==> src/rtl/fetch_pc_unit_if.sv <==
// Fetch-side bus: PC-select/hazard controls in, instruction memory address/data.
// The master modport is the fetch unit; the slave modport is the memory/control side.
interface fetch_pc_unit_if;
    logic [1:0]  sel_pc;
    logic        flush;
    logic        stall;
    logic [31:0] jr_addr;
    logic [31:0] exe_pc4;
    logic [31:0] exe_imm;
    logic [31:0] inst_addr;
    logic [31:0] inst_rdata;

    modport master (
        input  sel_pc, flush, stall, jr_addr, exe_pc4, exe_imm, inst_rdata,
        output inst_addr
    );

    modport slave (
        output sel_pc, flush, stall, jr_addr, exe_pc4, exe_imm, inst_rdata,
        input  inst_addr
    );
endinterface

==> src/rtl/fetch_pc_unit.sv <==
// IF-stage controller: PC register, next-PC mux, IF/ID register, BOOT/RUN/HALT FSM
// and saturating fetch/bubble counters.
module fetch_pc_unit #(
    parameter logic [31:0] PC_RESET  = 32'h0000_0000,
    parameter logic [31:0] NOP_WORD  = 32'h0000_0000,
    parameter logic [31:0] HALT_WORD = 32'hFFFF_FFFF,
    parameter int          CNT_W     = 16
) (
    input  logic             clk,
    input  logic             nrst,
    fetch_pc_unit_if.master  bus,
    output logic [31:0]      if_id_inst,
    output logic [31:0]      if_id_pc4,
    output logic             if_id_valid,
    output logic             halted,
    output logic [CNT_W-1:0] fetch_cnt,
    output logic [CNT_W-1:0] bubble_cnt
);

    typedef enum logic [1:0] {ST_BOOT, ST_RUN, ST_HALT} state_t;

    state_t      state, state_nxt;
    logic [31:0] pc, pc_nxt, pc4;
    logic [31:0] jump_tgt, br_tgt;
    logic        redirect, halt_det, load_bubble, load_accept;

    assign pc4           = pc + 32'd4;
    assign jump_tgt      = {if_id_pc4[31:28], if_id_inst[25:0], 2'b00};
    assign br_tgt        = bus.exe_pc4 + (bus.exe_imm << 2);
    assign redirect      = (bus.sel_pc != 2'd0);
    assign bus.inst_addr = pc;
    assign halted        = (state == ST_HALT);

    always_comb begin
        // NOTE: every output of this block gets a default first so no path leaves one unassigned (no latches).
        state_nxt   = state;
        pc_nxt      = pc;
        halt_det    = 1'b0;
        load_bubble = 1'b0;
        load_accept = 1'b0;

        case (state)
            ST_BOOT: state_nxt = ST_RUN;
            ST_RUN: begin
                // Only a halt word on the committed sequential path stops fetch.
                if (bus.inst_rdata == HALT_WORD && !redirect && !bus.flush && !bus.stall) begin
                    halt_det  = 1'b1;
                    state_nxt = ST_HALT;
                end
            end
            ST_HALT: if (redirect) state_nxt = ST_RUN;
            default: state_nxt = ST_BOOT;
        endcase

        // A redirect wins over stall, BOOT and HALT alike.
        case (bus.sel_pc)
            2'd1:    pc_nxt = jump_tgt;
            2'd2:    pc_nxt = br_tgt;
            2'd3:    pc_nxt = bus.jr_addr;
            default: if (state == ST_RUN && !bus.stall && !halt_det) pc_nxt = pc4;
        endcase

        if (bus.flush)                            load_bubble = 1'b1;
        else if (bus.stall)                       load_bubble = 1'b0;
        else if (state != ST_RUN || halt_det)     load_bubble = 1'b1;
        else                                      load_accept = 1'b1;
    end

    // NOTE: sequential state uses non-blocking assignments so every register samples pre-edge values.
    always_ff @(posedge clk or negedge nrst) begin
        if (!nrst) begin
            state <= ST_BOOT;
            pc    <= PC_RESET;
        end else begin
            state <= state_nxt;
            pc    <= pc_nxt;
        end
    end

    always_ff @(posedge clk or negedge nrst) begin
        if (!nrst) begin
            if_id_inst  <= NOP_WORD;
            if_id_pc4   <= 32'd0;
            if_id_valid <= 1'b0;
        end else if (load_bubble) begin
            if_id_inst  <= NOP_WORD;
            if_id_pc4   <= 32'd0;
            if_id_valid <= 1'b0;
        end else if (load_accept) begin
            if_id_inst  <= bus.inst_rdata;
            if_id_pc4   <= pc4;
            if_id_valid <= 1'b1;
        end
    end

    always_ff @(posedge clk or negedge nrst) begin
        if (!nrst) begin
            fetch_cnt  <= '0;
            bubble_cnt <= '0;
        end else begin
            if (load_accept && fetch_cnt != '1)  fetch_cnt  <= fetch_cnt + CNT_W'(1);
            if (load_bubble && bubble_cnt != '1) bubble_cnt <= bubble_cnt + CNT_W'(1);
        end
    end

endmodule
==> src/flat_wrapper.sv <==
// flat-port wrapper written by rule: the top's interface ports become plain ports
module fetch_pc_unit_flat 
#(
    parameter logic [31:0] PC_RESET  = 32'h0000_0000,
    parameter logic [31:0] NOP_WORD  = 32'h0000_0000,
    parameter logic [31:0] HALT_WORD = 32'hFFFF_FFFF,
    parameter int          CNT_W     = 16
)
  (clk, nrst, if_id_inst, if_id_pc4, if_id_valid, halted, fetch_cnt, bubble_cnt, bus_sel_pc, bus_flush, bus_stall, bus_jr_addr, bus_exe_pc4, bus_exe_imm, bus_inst_rdata, bus_inst_addr);
  fetch_pc_unit_if bus_i ();
  input  logic clk;
  input  logic nrst;
  output logic [31:0] if_id_inst;
  output logic [31:0] if_id_pc4;
  output logic if_id_valid;
  output logic halted;
  output logic [CNT_W-1:0] fetch_cnt;
  output logic [CNT_W-1:0] bubble_cnt;
  input wire logic [$bits(bus_i.sel_pc)-1:0] bus_sel_pc;
  input wire logic [$bits(bus_i.flush)-1:0] bus_flush;
  input wire logic [$bits(bus_i.stall)-1:0] bus_stall;
  input wire logic [$bits(bus_i.jr_addr)-1:0] bus_jr_addr;
  input wire logic [$bits(bus_i.exe_pc4)-1:0] bus_exe_pc4;
  input wire logic [$bits(bus_i.exe_imm)-1:0] bus_exe_imm;
  input wire logic [$bits(bus_i.inst_rdata)-1:0] bus_inst_rdata;
  output wire logic [$bits(bus_i.inst_addr)-1:0] bus_inst_addr;
  assign bus_i.sel_pc = bus_sel_pc;
  assign bus_i.flush = bus_flush;
  assign bus_i.stall = bus_stall;
  assign bus_i.jr_addr = bus_jr_addr;
  assign bus_i.exe_pc4 = bus_exe_pc4;
  assign bus_i.exe_imm = bus_exe_imm;
  assign bus_i.inst_rdata = bus_inst_rdata;
  assign bus_inst_addr = bus_i.inst_addr;
  fetch_pc_unit #(.PC_RESET(PC_RESET), .NOP_WORD(NOP_WORD), .HALT_WORD(HALT_WORD), .CNT_W(CNT_W)) u_core (.clk(clk), .nrst(nrst), .bus(bus_i), .if_id_inst(if_id_inst), .if_id_pc4(if_id_pc4), .if_id_valid(if_id_valid), .halted(halted), .fetch_cnt(fetch_cnt), .bubble_cnt(bubble_cnt));
endmodule
==> config.mk <==
export PLATFORM = asap7
export DESIGN_NAME = fetch_pc_unit_flat
export DESIGN_NICKNAME = d
export VERILOG_FILES = /design/src/rtl/fetch_pc_unit_if.sv /design/src/rtl/fetch_pc_unit.sv /design/src/flat_wrapper.sv
export SDC_FILE = /design/constraint.sdc
export NUM_CORES = 1
export LEC_CHECK = 0
export BUFFER_PORTS_ARGS = -buffer_cell BUFx4_ASAP7_75t_R
export CAP_MARGIN = 15
export CORE_MARGIN = 1
export CORE_UTILIZATION = 32
export CORNER = TC
export CTS_BUF_LIST = BUFx8_ASAP7_75t_R
export DETAILED_ROUTE_END_ITERATION = 16
export SYNTH_ARGS = -nofsm -noshare
export SYNTH_HDL_FRONTEND = slang
export SYNTH_SLANG_ARGS = --single-unit
==> constraint.sdc <==
# times in ps, capacitances in fF
create_clock -name clk -period 670 [get_ports clk]
set_clock_uncertainty 10 [all_clocks]
set_input_delay 33.5 -clock clk [delete_from_list [all_inputs] [get_ports clk]]
set_output_delay 33.5 -clock clk [all_outputs]
set_load 5 [all_outputs]
==> results of run 1 <==
## final cells by class
| cell class | count | share of cell area [%] |
|---|---|---|
| Inverter | 145 | 3.62 |
| Multi-Input combinational cell | 660 | 42.5 |
| Tie cell | 131 | 3.27 |
| Clock inverter | 12 | 0.457 |
| Sequential cell | 131 | 28.3 |
| Clock buffer | 19 | 1.90 |
| Timing Repair Buffer | 304 | 17.5 |
| Tap cell | 150 | 2.50 |
## power by group through the flow
| stage | sequential [W] | clock (W) | combinational [W] |
|---|---|---|---|
| global placement | 0.000255 | 0 | 0.000344 |
| CTS | 0.000251 | 0.000197 | 0.000349 |
| floorplan | 0.000249 | 0 | 0.000234 |
| global route | 0.000254 | 0.000204 | 0.000364 |
| detailed placement | 0.000255 | 0 | 0.000345 |
| finish | 0.000251 | 0.000194 | 0.000349 |
## placed cells by master, fill, tap and decap left out, drive strengths merged, types with 29 or more instances in the layout
cell / netlist / routed
INV: 145 / 157
AO32: 75 / 75
OA21: 29 / 29
BUF: 47 / 323
XNOR2: 36 / 36
AND2: 75 / 75
NAND2: 40 / 40
DFFASRHQN: 131 / 131
XOR2: 45 / 45
OR3: 35 / 35
AO21: 90 / 90
TIEHI: 1 / 131
## sequential cells by signal, summed over array words and instances, names as in the netlist
register	count
u_core.if_id_valid	1
u_core.bus.inst_addr	32
u_core.if_id_inst	32
u_core.state	2
u_core.fetch_cnt	16
u_core.if_id_pc4	32
u_core.bubble_cnt	16
## critical path: stages, from the launching register on
cell         delay (ps)
DFFASRHQNx1          82
OR5x1                63
OR5x1                84
OR3x2                60
OR3x1                46
OR2x2                35
OR3x1                30
AO21x1               21
AO22x2               26
## kinds of logic after synthesis
| family | count (synthesis) | share of synthesized area [%] |
|---|---|---|
| flip-flops | 131 | 37.1 |
| adder cells (fa/ha/maj) | 19 | 1.92 |
| XOR/XNOR | 81 | 9.70 |
| AO/OA/AOI/OAI | 311 | 27.0 |
| AND/OR/NAND/NOR | 249 | 17.0 |
| buffers and inverters | 192 | 7.31 |
| other | 1 | 0.0327 |
## stage by stage
| step | util, % | setup WS [ps] |
|---|---|---|
| floorplan | - | 250 |
| global placement | 40.6 | 214 |
| detailed placement | 40.6 | 212 |
| CTS | 42.1 | 208 |
| global route | 42.4 | 195 |
| finish | 42.4 | 201 |
## worst paths after layout
| path | startpoint | end | slack [ps] | depth (start not counted) |
|---|---|---|---|---|
| setup / recovery | u_core.bus.inst_addr[2] | u_core.bus.inst_addr[25] | 201 | 8 |
| hold / removal | bus_inst_rdata[3] | u_core.if_id_inst[3] | 4 | 3 |
| setup reg to reg | u_core.bus.inst_addr[2] | u_core.bus.inst_addr[25] | 201 | 8 |
| hold reg to reg | u_core.if_id_pc4[15] | u_core.if_id_pc4[15] | 48 | 1 |
| max in group asynchronous | nrst | u_core.bus.inst_addr[5] | 512 | 6 |
| min in group asynchronous | nrst | u_core.fetch_cnt[0] | 23 | 5 |
## layer usage
layer / track usage [%] / vias up / share of wire (%) / wire length (um)
M3: 19.0 / 739 / 48 / 1960
M5: 2.49 / 0 / 3.8 / 156
M7: 0 / - / 0 / 0
M1: - / 4182 / - / -
M6: 0 / 0 / 0 / 0
M2: 20.2 / 6375 / 36 / 1460
M4: 4.71 / 156 / 12 / 478
## repair_timing
item / CTS / global route
endpoints found under the hold margin: 34 / 9
gates resized for setup: 0 / 0
hold buffers: 34 / 3
==> run_results.csv, run 1 <==
group,metric,value,unit
cells_and_area,antennaDiodeCount,0,
logic_synthesis,synthTopCellsByArea,"DFFASRHQNx1 37%, AO32x1 6.5%, AO21x1 5.9%",
timing,rsz0062_at_grt,"false",
power,vdd_ir_drop_max,2.51,mV
power,p_leak,133,nW
power,netSwitchingFraction,38.3,%
logic_synthesis,synth.top_cell.area_share,37.1,%
logic_synthesis,synth_common_cells,"145 x INVx1, 131 x DFFASRHQNx1, 90 x AO21x1",
clock_tree,cts_setup_buffers,0,
floorplanning,io_pins,264,
cells_and_area,multi_input_area,74.5,um2
critical_path,cp-end-kind,"flop",
floorplanning,fp.dieW,22.5,um
power,p_per_area,4530,nW/um2
timing,relSlewSlack,28.7,%
clock_tree,tritoncts,"built",
drt,first_pass_iters,4,
global_routing,overflow,0,
cells_and_area,final_area,175,um2
floorplanning,start_util,32.4,%
logic_synthesis,syn_area_per_cell,0.136,um2
logic_synthesis,syn_area,134,um2
drt,ant_nets,0,
cells_and_area,syn_to_final_growth,30.9,%
timing,hold_ws,3.71,ps
timing,setup_viol,0,
worst_hold_path,hp-class,"in2reg",
logic_synthesis,yosys.area.top_type,"DFFASRHQNx1",
drt,drt_iter0_markers,307,
clock_tree,htree_levels,4,
cells_and_area,n_fill_cell,2179,
placement,portBuffers,261,
floorplanning,die_area,504,um2
logic_synthesis,ys_seq_area_share,37.1,%
clock_tree,clock_latency,64,ps
clock_tree,cts_buffer_depth,2,
timing,worst_slew_pin_slew,228,ps
placement,place_area,168,um2
floorplanning,die-height,22.5,um
outcome,status,"finished clean",
clock_tree,cts.sinks,131,
cells_and_area,fin_cells,1552,
logic_synthesis,synth_seq_cells,131,
drt,routed_wl,4050,um
drt,vias,11500,
job,max-cap-violations,0,
power,p_int,0.000490,W
power,clkPwrFrac,24.5,%
floorplanning,rows,75,
critical_path,cp-start-kind,"flop",
clock_tree,clk_pin_slew,16,ps
timing,final.min_clock_period,469,ps
clock_tree,numCtsBuffers,17,
logic_synthesis,synth_most_common_cell,"INVx1",
cells_and_area,drive_above_1_share,43.2,%
logic_synthesis,async_flop_share,100,%
critical_path,crit_required,716,ps
clock_tree,cts_root_buf,"BUFx8",
logic_synthesis,yosys_most_used_dff,"DFFASRHQNx1",
drt,routed_via_density,7.38,
global_routing,grt_max_degree,132,
critical_path,critPathKind,"reg2reg",
power,p_sw,0.000304,W
placement,place.gp.congestion,0.570,
logic_synthesis,yosysUniqueCellTypes,40,
placement,dp_cells,1482,
logic_synthesis,synthCells,984,
global_routing,groute.usage.overall,9.48,%
power,pwr-share-comb,43.9,%
drt,drc,0,
timing,report.final.slew_viol_count,0,
cells_and_area,fin_nets,1525,
power,pwr-share-seq,31.6,%
critical_path,cp_max_fo,11,
global_routing,grt_first_pass_wirelength,5960,um
timing,fmax,2.13,GHz
global_routing,grt_pass1_vias,10400,
timing,hold_viol_final,0,
critical_path,worstPathArrival,515,ps
logic_synthesis,ys_warn_count,1,
timing,finalSetupTns,0,ps
power,finalPower,0.000794,W
floorplanning,core-area,413,um2
timing,final.period_utilization,70.0,%
drt,post_drt_wl_per_cell,2.61,um
cells_and_area,area.sequential,49.7,um2
placement,dp_hpwl,3110,um
Power figures use the tool's default switching activity.
==> run 2, diff against run 1 <==
Clock period 670 ps to 480 ps, I/O delays scaled along.
==> run_results.csv, run 2 (synthesis gave the netlist of run 1 again) <==
group,metric,value,unit
outcome,status,"finished clean",
global_routing,grt_max_degree,61,
placement,place.gp.congestion,0.566,
cells_and_area,final_cell_mix,"261 x BUFx4, 145 x INVx1, 131 x DFFASRHQNx1, 131 x TIEHIx1, 90 x AO21x1",
drt,post_drt_wl_per_cell,2.58,um
clock_tree,cts_root_buf,"BUFx8",
worst_hold_path,hp-start,"bus_inst_rdata[3]",
critical_path,critPathKind,"reg2reg",
power,pwr-share-comb,44.4,%
placement,dp_hpwl,3180,um
placement,portBuffers,261,
floorplanning,die_area,504,um2
clock_tree,clk_pin_slew,18,ps
power,vdd_ir_drop_max,3.68,mV
critical_path,r2r_start,"u_core.bus.inst_addr[6]",
timing,worst_slew_pin_slew,204,ps
critical_path,crit_start,"u_core.bus.inst_addr[6]",
power,p_leak,135,nW
critical_path,worstPathArrival,470,ps
floorplanning,rows,75,
drt,routed_via_density,7.36,
power,p_sw,0.000434,W
clock_tree,htree_levels,4,
drt,first_pass_iters,4,
clock_tree,clock_latency,65,ps
clock_tree,cts_setup_buffers,0,
job,max-cap-violations,0,
power,p_per_area,6250,nW/um2
drt,drt_iter0_markers,283,
drt,vias,11700,
cells_and_area,drive_above_1_share,45.0,%
clock_tree,cts.sinks,131,
global_routing,grt_pass1_vias,10600,
cells_and_area,antennaDiodeCount,0,
power,pwr-share-seq,31.5,%
power,netSwitchingFraction,39.1,%
global_routing,groute.usage.overall,9.65,%
timing,relSlewSlack,36.2,%
clock_tree,tritoncts,"built",
timing,report.final.slew_viol_count,0,
floorplanning,start_util,32.4,%
critical_path,cp_max_fo,6,
drt,ant_nets,0,
timing,setup_viol,0,
floorplanning,io_pins,264,
global_routing,overflow,0,
clock_tree,cts_buffer_depth,2,
timing,finalSetupTns,0,ps
cells_and_area,fin_nets,1568,
timing,hold_viol_final,0,
critical_path,cp-end-kind,"flop",
critical_path,cp-start-kind,"flop",
global_routing,grt_first_pass_wirelength,6050,um
timing,fmax,2.30,GHz
floorplanning,fp.dieW,22.5,um
power,p_int,0.000677,W
floorplanning,die-height,22.5,um
timing,rsz0062_at_grt,"false",
critical_path,crit_required,515,ps
cells_and_area,finish.utilization,43.0,%
cells_and_area,final_common_cell,"BUFx4",
power,clkPwrFrac,24.2,%
worst_hold_path,hp-class,"in2reg",
clock_tree,cts-resized-gates,0,
drt,drc,0,
cells_and_area,n_fill_cell,2164,
clock_tree,ctsHoldBuffers,71,
cells_and_area,syn_to_final_growth,32.7,%
clock_tree,numCtsBuffers,17,
timing,final.min_clock_period,434,ps
timing,final.period_utilization,90.5,%
drt,routed_wl,4120,um
floorplanning,core-area,413,um2
## run 2: changes by cell type in the layout (fill, tap and decap cells not counted)
cell	change
BUFx2	+35
BUFx3	+10
INVx3	+3
INVx5	+3
BUFx24	-2
BUFx8	-2
INVx1	-2
INVx2	-1
INVx4	-1
## run 2: layer usage
metal	wire length, um	global-route usage, %	share of wire (%)
M2	1520	21.2	37
M3	1960	19.0	48
M4	464	4.29	11
M5	169	2.78	4.1
M6	0	0	0
M7	0	0	0
## run 2: critical path, stage by stage, from the launching register on
cell and delay (ps):
DFFASRHQNx1 70, OR5x1 65, OR5x1 70, OR2x2 40, OR4x1 57, OAI21x1 23, AO211x2 35, OA22x2 23
OA21x2 21
## run 2: final cells by class
class / instances / area, um2 / area share [%]
multi-input cells: 660 / 74.5 / 41.9
inverters: 145 / 6.34 / 3.57
clock buffers: 17 / 2.97 / 1.67
flip-flops and latches: 131 / 49.7 / 27.9
tie cells: 131 / 5.73 / 3.22
repair buffers: 347 / 33.2 / 18.7
clock inverters: 14 / 1.09 / 0.615
well taps: 150 / 4.37 / 2.46
## run 2: worst paths after layout
check | slack [ps] | endpoint | cells past startpoint
min | 10 | u_core.if_id_inst[3] | 4
min in group asynchronous | 13 | u_core.bubble_cnt[8] | 4
max | 46 | u_core.bus.inst_addr[30] | 8
max reg2reg | 46 | u_core.bus.inst_addr[30] | 8
min reg2reg | 48 | u_core.if_id_pc4[15] | 1
max in group asynchronous | 326 | u_core.if_id_pc4[7] | 5
## run 2: power by group through the flow
| stage | Clock (W) | Combinational [W] | Sequential (W) |
|---|---|---|---|
| floorplan | 0 | 0.000327 | 0.000348 |
| finish | 0.000268 | 0.000493 | 0.000350 |
| global placement | 0 | 0.000484 | 0.000354 |
| detailed placement | 0 | 0.000486 | 0.000355 |
| global route | 0.000283 | 0.000515 | 0.000353 |
| CTS | 0.000271 | 0.000496 | 0.000350 |
## run 2: metrics by stage
step,setup WS (ps),instances,total power (W),instance area [um2],hold WS (ps)
2_1_floorplan,60.4,1114,0.000675,140,-7.16
3_3_place_gp,55.8,1492,0.000838,168,45.7
3_5_place_dp,50.8,1492,0.000841,168,45.8
4_1_cts,47.0,1594,0.00112,178,4.91
5_1_grt,33.9,1595,0.00115,178,6.62
6_report,45.8,1595,0.00111,178,9.67
==> run 3, diff against run 2 <==
Clock period 480 ps to 350 ps, I/O delays scaled along.
==> run_results.csv, run 3 (synthesis gave the netlist of run 1 again) <==
group,metric,value,unit
outcome,violations,"setup timing",
cells_and_area,finish.utilization,45.5,%
critical_path,cp_cell_sequence,"OR5x1 -> OR5x1 -> OR3x2 -> OR3x1 -> OR2x2 -> OR3x1 -> AO21x1 -> AO22x2",
clock_tree,tritoncts,"built",
cells_and_area,final_cell_mix,"261 x BUFx4, 145 x INVx1, 131 x DFFASRHQNx1, 131 x TIEHIx1, 104 x BUFx3",
power,p_leak,152,nW
global_routing,grt_pass1_vias,11300,
clock_tree,cts_buffer_depth,2,
timing,final.min_clock_period,379,ps
drt,routed_via_density,7.09,
outcome,status,"complete, but fails checks",
drt,dr_wl_m3,2030,um
critical_path,worstPathArrival,425,ps
clock_tree,numCtsBuffers,17,
timing,setup_viol,36,
placement,dp_hpwl,3360,um
floorplanning,die_area,504,um2
cells_and_area,syn_to_final_growth,40.4,%
cells_and_area,antennaDiodeCount,0,
cells_and_area,drive_above_1_share,48.9,%
global_routing,grt_first_pass_wirelength,6340,um
drt,vias,12100,
job,max-cap-violations,0,
clock_tree,cts_root_buf,"BUFx8",
placement,place.gp.congestion,0.578,
drt,drc,0,
clock_tree,clock_latency,64,ps
floorplanning,core-area,413,um2
drt,ant_nets,0,
critical_path,slowest_stage,"DFFASRHQNx1",
drt,wl_m2,1570,um
floorplanning,start_util,32.4,%
clock_tree,cts.sinks,131,
critical_path,cp-end-kind,"flop",
clock_tree,htree_levels,4,
drt,routed_wl,4270,um
drt,drt_iter0_markers,296,
timing,relSlewSlack,31.2,%
cells_and_area,fin_nets,1671,
timing,report.final.slew_viol_count,0,
timing,fmax,2.64,GHz
placement,dpl_worst_slack,-34.3,ps
drt,post_drt_wl_per_cell,2.52,um
worst_hold_path,hp-class,"in2reg",
critical_path,critPathKind,"reg2reg",
cells_and_area,final_common_cell,"BUFx4",
global_routing,overflow,0,
global_routing,groute.usage.overall,10.1,%
drt,wl_m4,488,um
critical_path,crit_required,396,ps
timing,final.period_utilization,108,%
power,finalPower,0.00161,W
floorplanning,io_pins,264,
critical_path,cp_max_fo,5,
clock_tree,clk_pin_slew,18,ps
timing,hold_viol_final,0,
timing,setup_slack,-28.7,ps
floorplanning,die-height,22.5,um
critical_path,cp-start-kind,"flop",
timing,worst_slew_pin_slew,220,ps
drt,first_pass_iters,4,
placement,dp_cells,1579,
cells_and_area,fin_cells,1699,
global_routing,grt_max_degree,61,
power,p_per_area,8550,nW/um2
worst_hold_path,hold_depth,4,
power,vdd_ir_drop_max,4.87,mV
placement,portBuffers,261,
floorplanning,fp.dieW,22.5,um
critical_path,r2r_cells,8,
critical_path,cpPeakStageDelay,61,ps
floorplanning,rows,75,
timing,rsz0062_at_grt,"true",
[run 3: cell types whose count changed in the layout (fill, tap and decap cells not counted), sizes merged]
cell / delta
BUF: +104
[run 3: final timing paths]
check	slack, ps	end	from
worst min-delay path	4	u_core.if_id_inst[15]	bus_inst_rdata[15]
max in group asynchronous	235	u_core.if_id_pc4[8]	nrst
worst max-delay path	-29	u_core.bus.inst_addr[25]	u_core.bus.inst_addr[6]
worst max register to register	-29	u_core.bus.inst_addr[25]	u_core.bus.inst_addr[6]
min in group asynchronous	5	u_core.bubble_cnt[12]	nrst
worst min register to register	48	u_core.if_id_pc4[17]	u_core.if_id_pc4[17]
[run 3: cell type report]
type,instances,area (um2)
inverter,145,6.36
timing repair buffer,450,43.0
tie,131,5.73
tap,150,4.37
clock buffer,18,3.15
clock inverter,14,1.08
fill,2168,225
multi-input combinational,660,74.7
sequential,131,49.7
[run 3: through the flow]
step / TNS (ps) / cell area, um2 / hold slack [ps]
6_report: -434 / 188 / 4.16
5_1_grt: -708 / 188 / 0.109
4_1_cts: -387 / 188 / 1.22
3_5_place_dp: -634 / 177 / 30.2
3_3_place_gp: -442 / 177 / 29.2
2_1_floorplan: -1149 / 140 / -13.7
[run 3: timing repair]
action	CTS	global route
hold buffers	71	0
pin swaps	24	20
resized for setup	9	2
setup endpoints to repair	44	44
hold endpoints to repair	75	0
setup buffers	13	5
[run 3: worst max-delay path: cells and delay by family, from the launching register on]
kind / cells / cell delay, ps
DFF: 1 / 61
and+or+nand+nor: 6 / 252
AOI/OAI and AO/OA: 2 / 46
[run 3: per-layer routing]
metal | share of wire [%] | vias to the layer above | global-route usage [%]
M7 | 0 | - | 0
M6 | 0.19 | 0 | 0.184
M5 | 4.1 | 4 | 2.57
M4 | 11 | 167 | 4.37
M3 | 48 | 822 | 20.0
M2 | 37 | 6584 | 22.3
M1 | - | 4475 | -
[run 3: power by group]
group / switching [W] / leakage [nW] / total (W) / internal, W
combinational: 0.000388 / 125 / 0.000777 / 0.000388
sequential: 0.0000378 / 21.5 / 0.000454 / 0.000416
clock: 0.000187 / 5.47 / 0.000376 / 0.000190
total: 0.000613 / 152 / 0.00161 / 0.000994
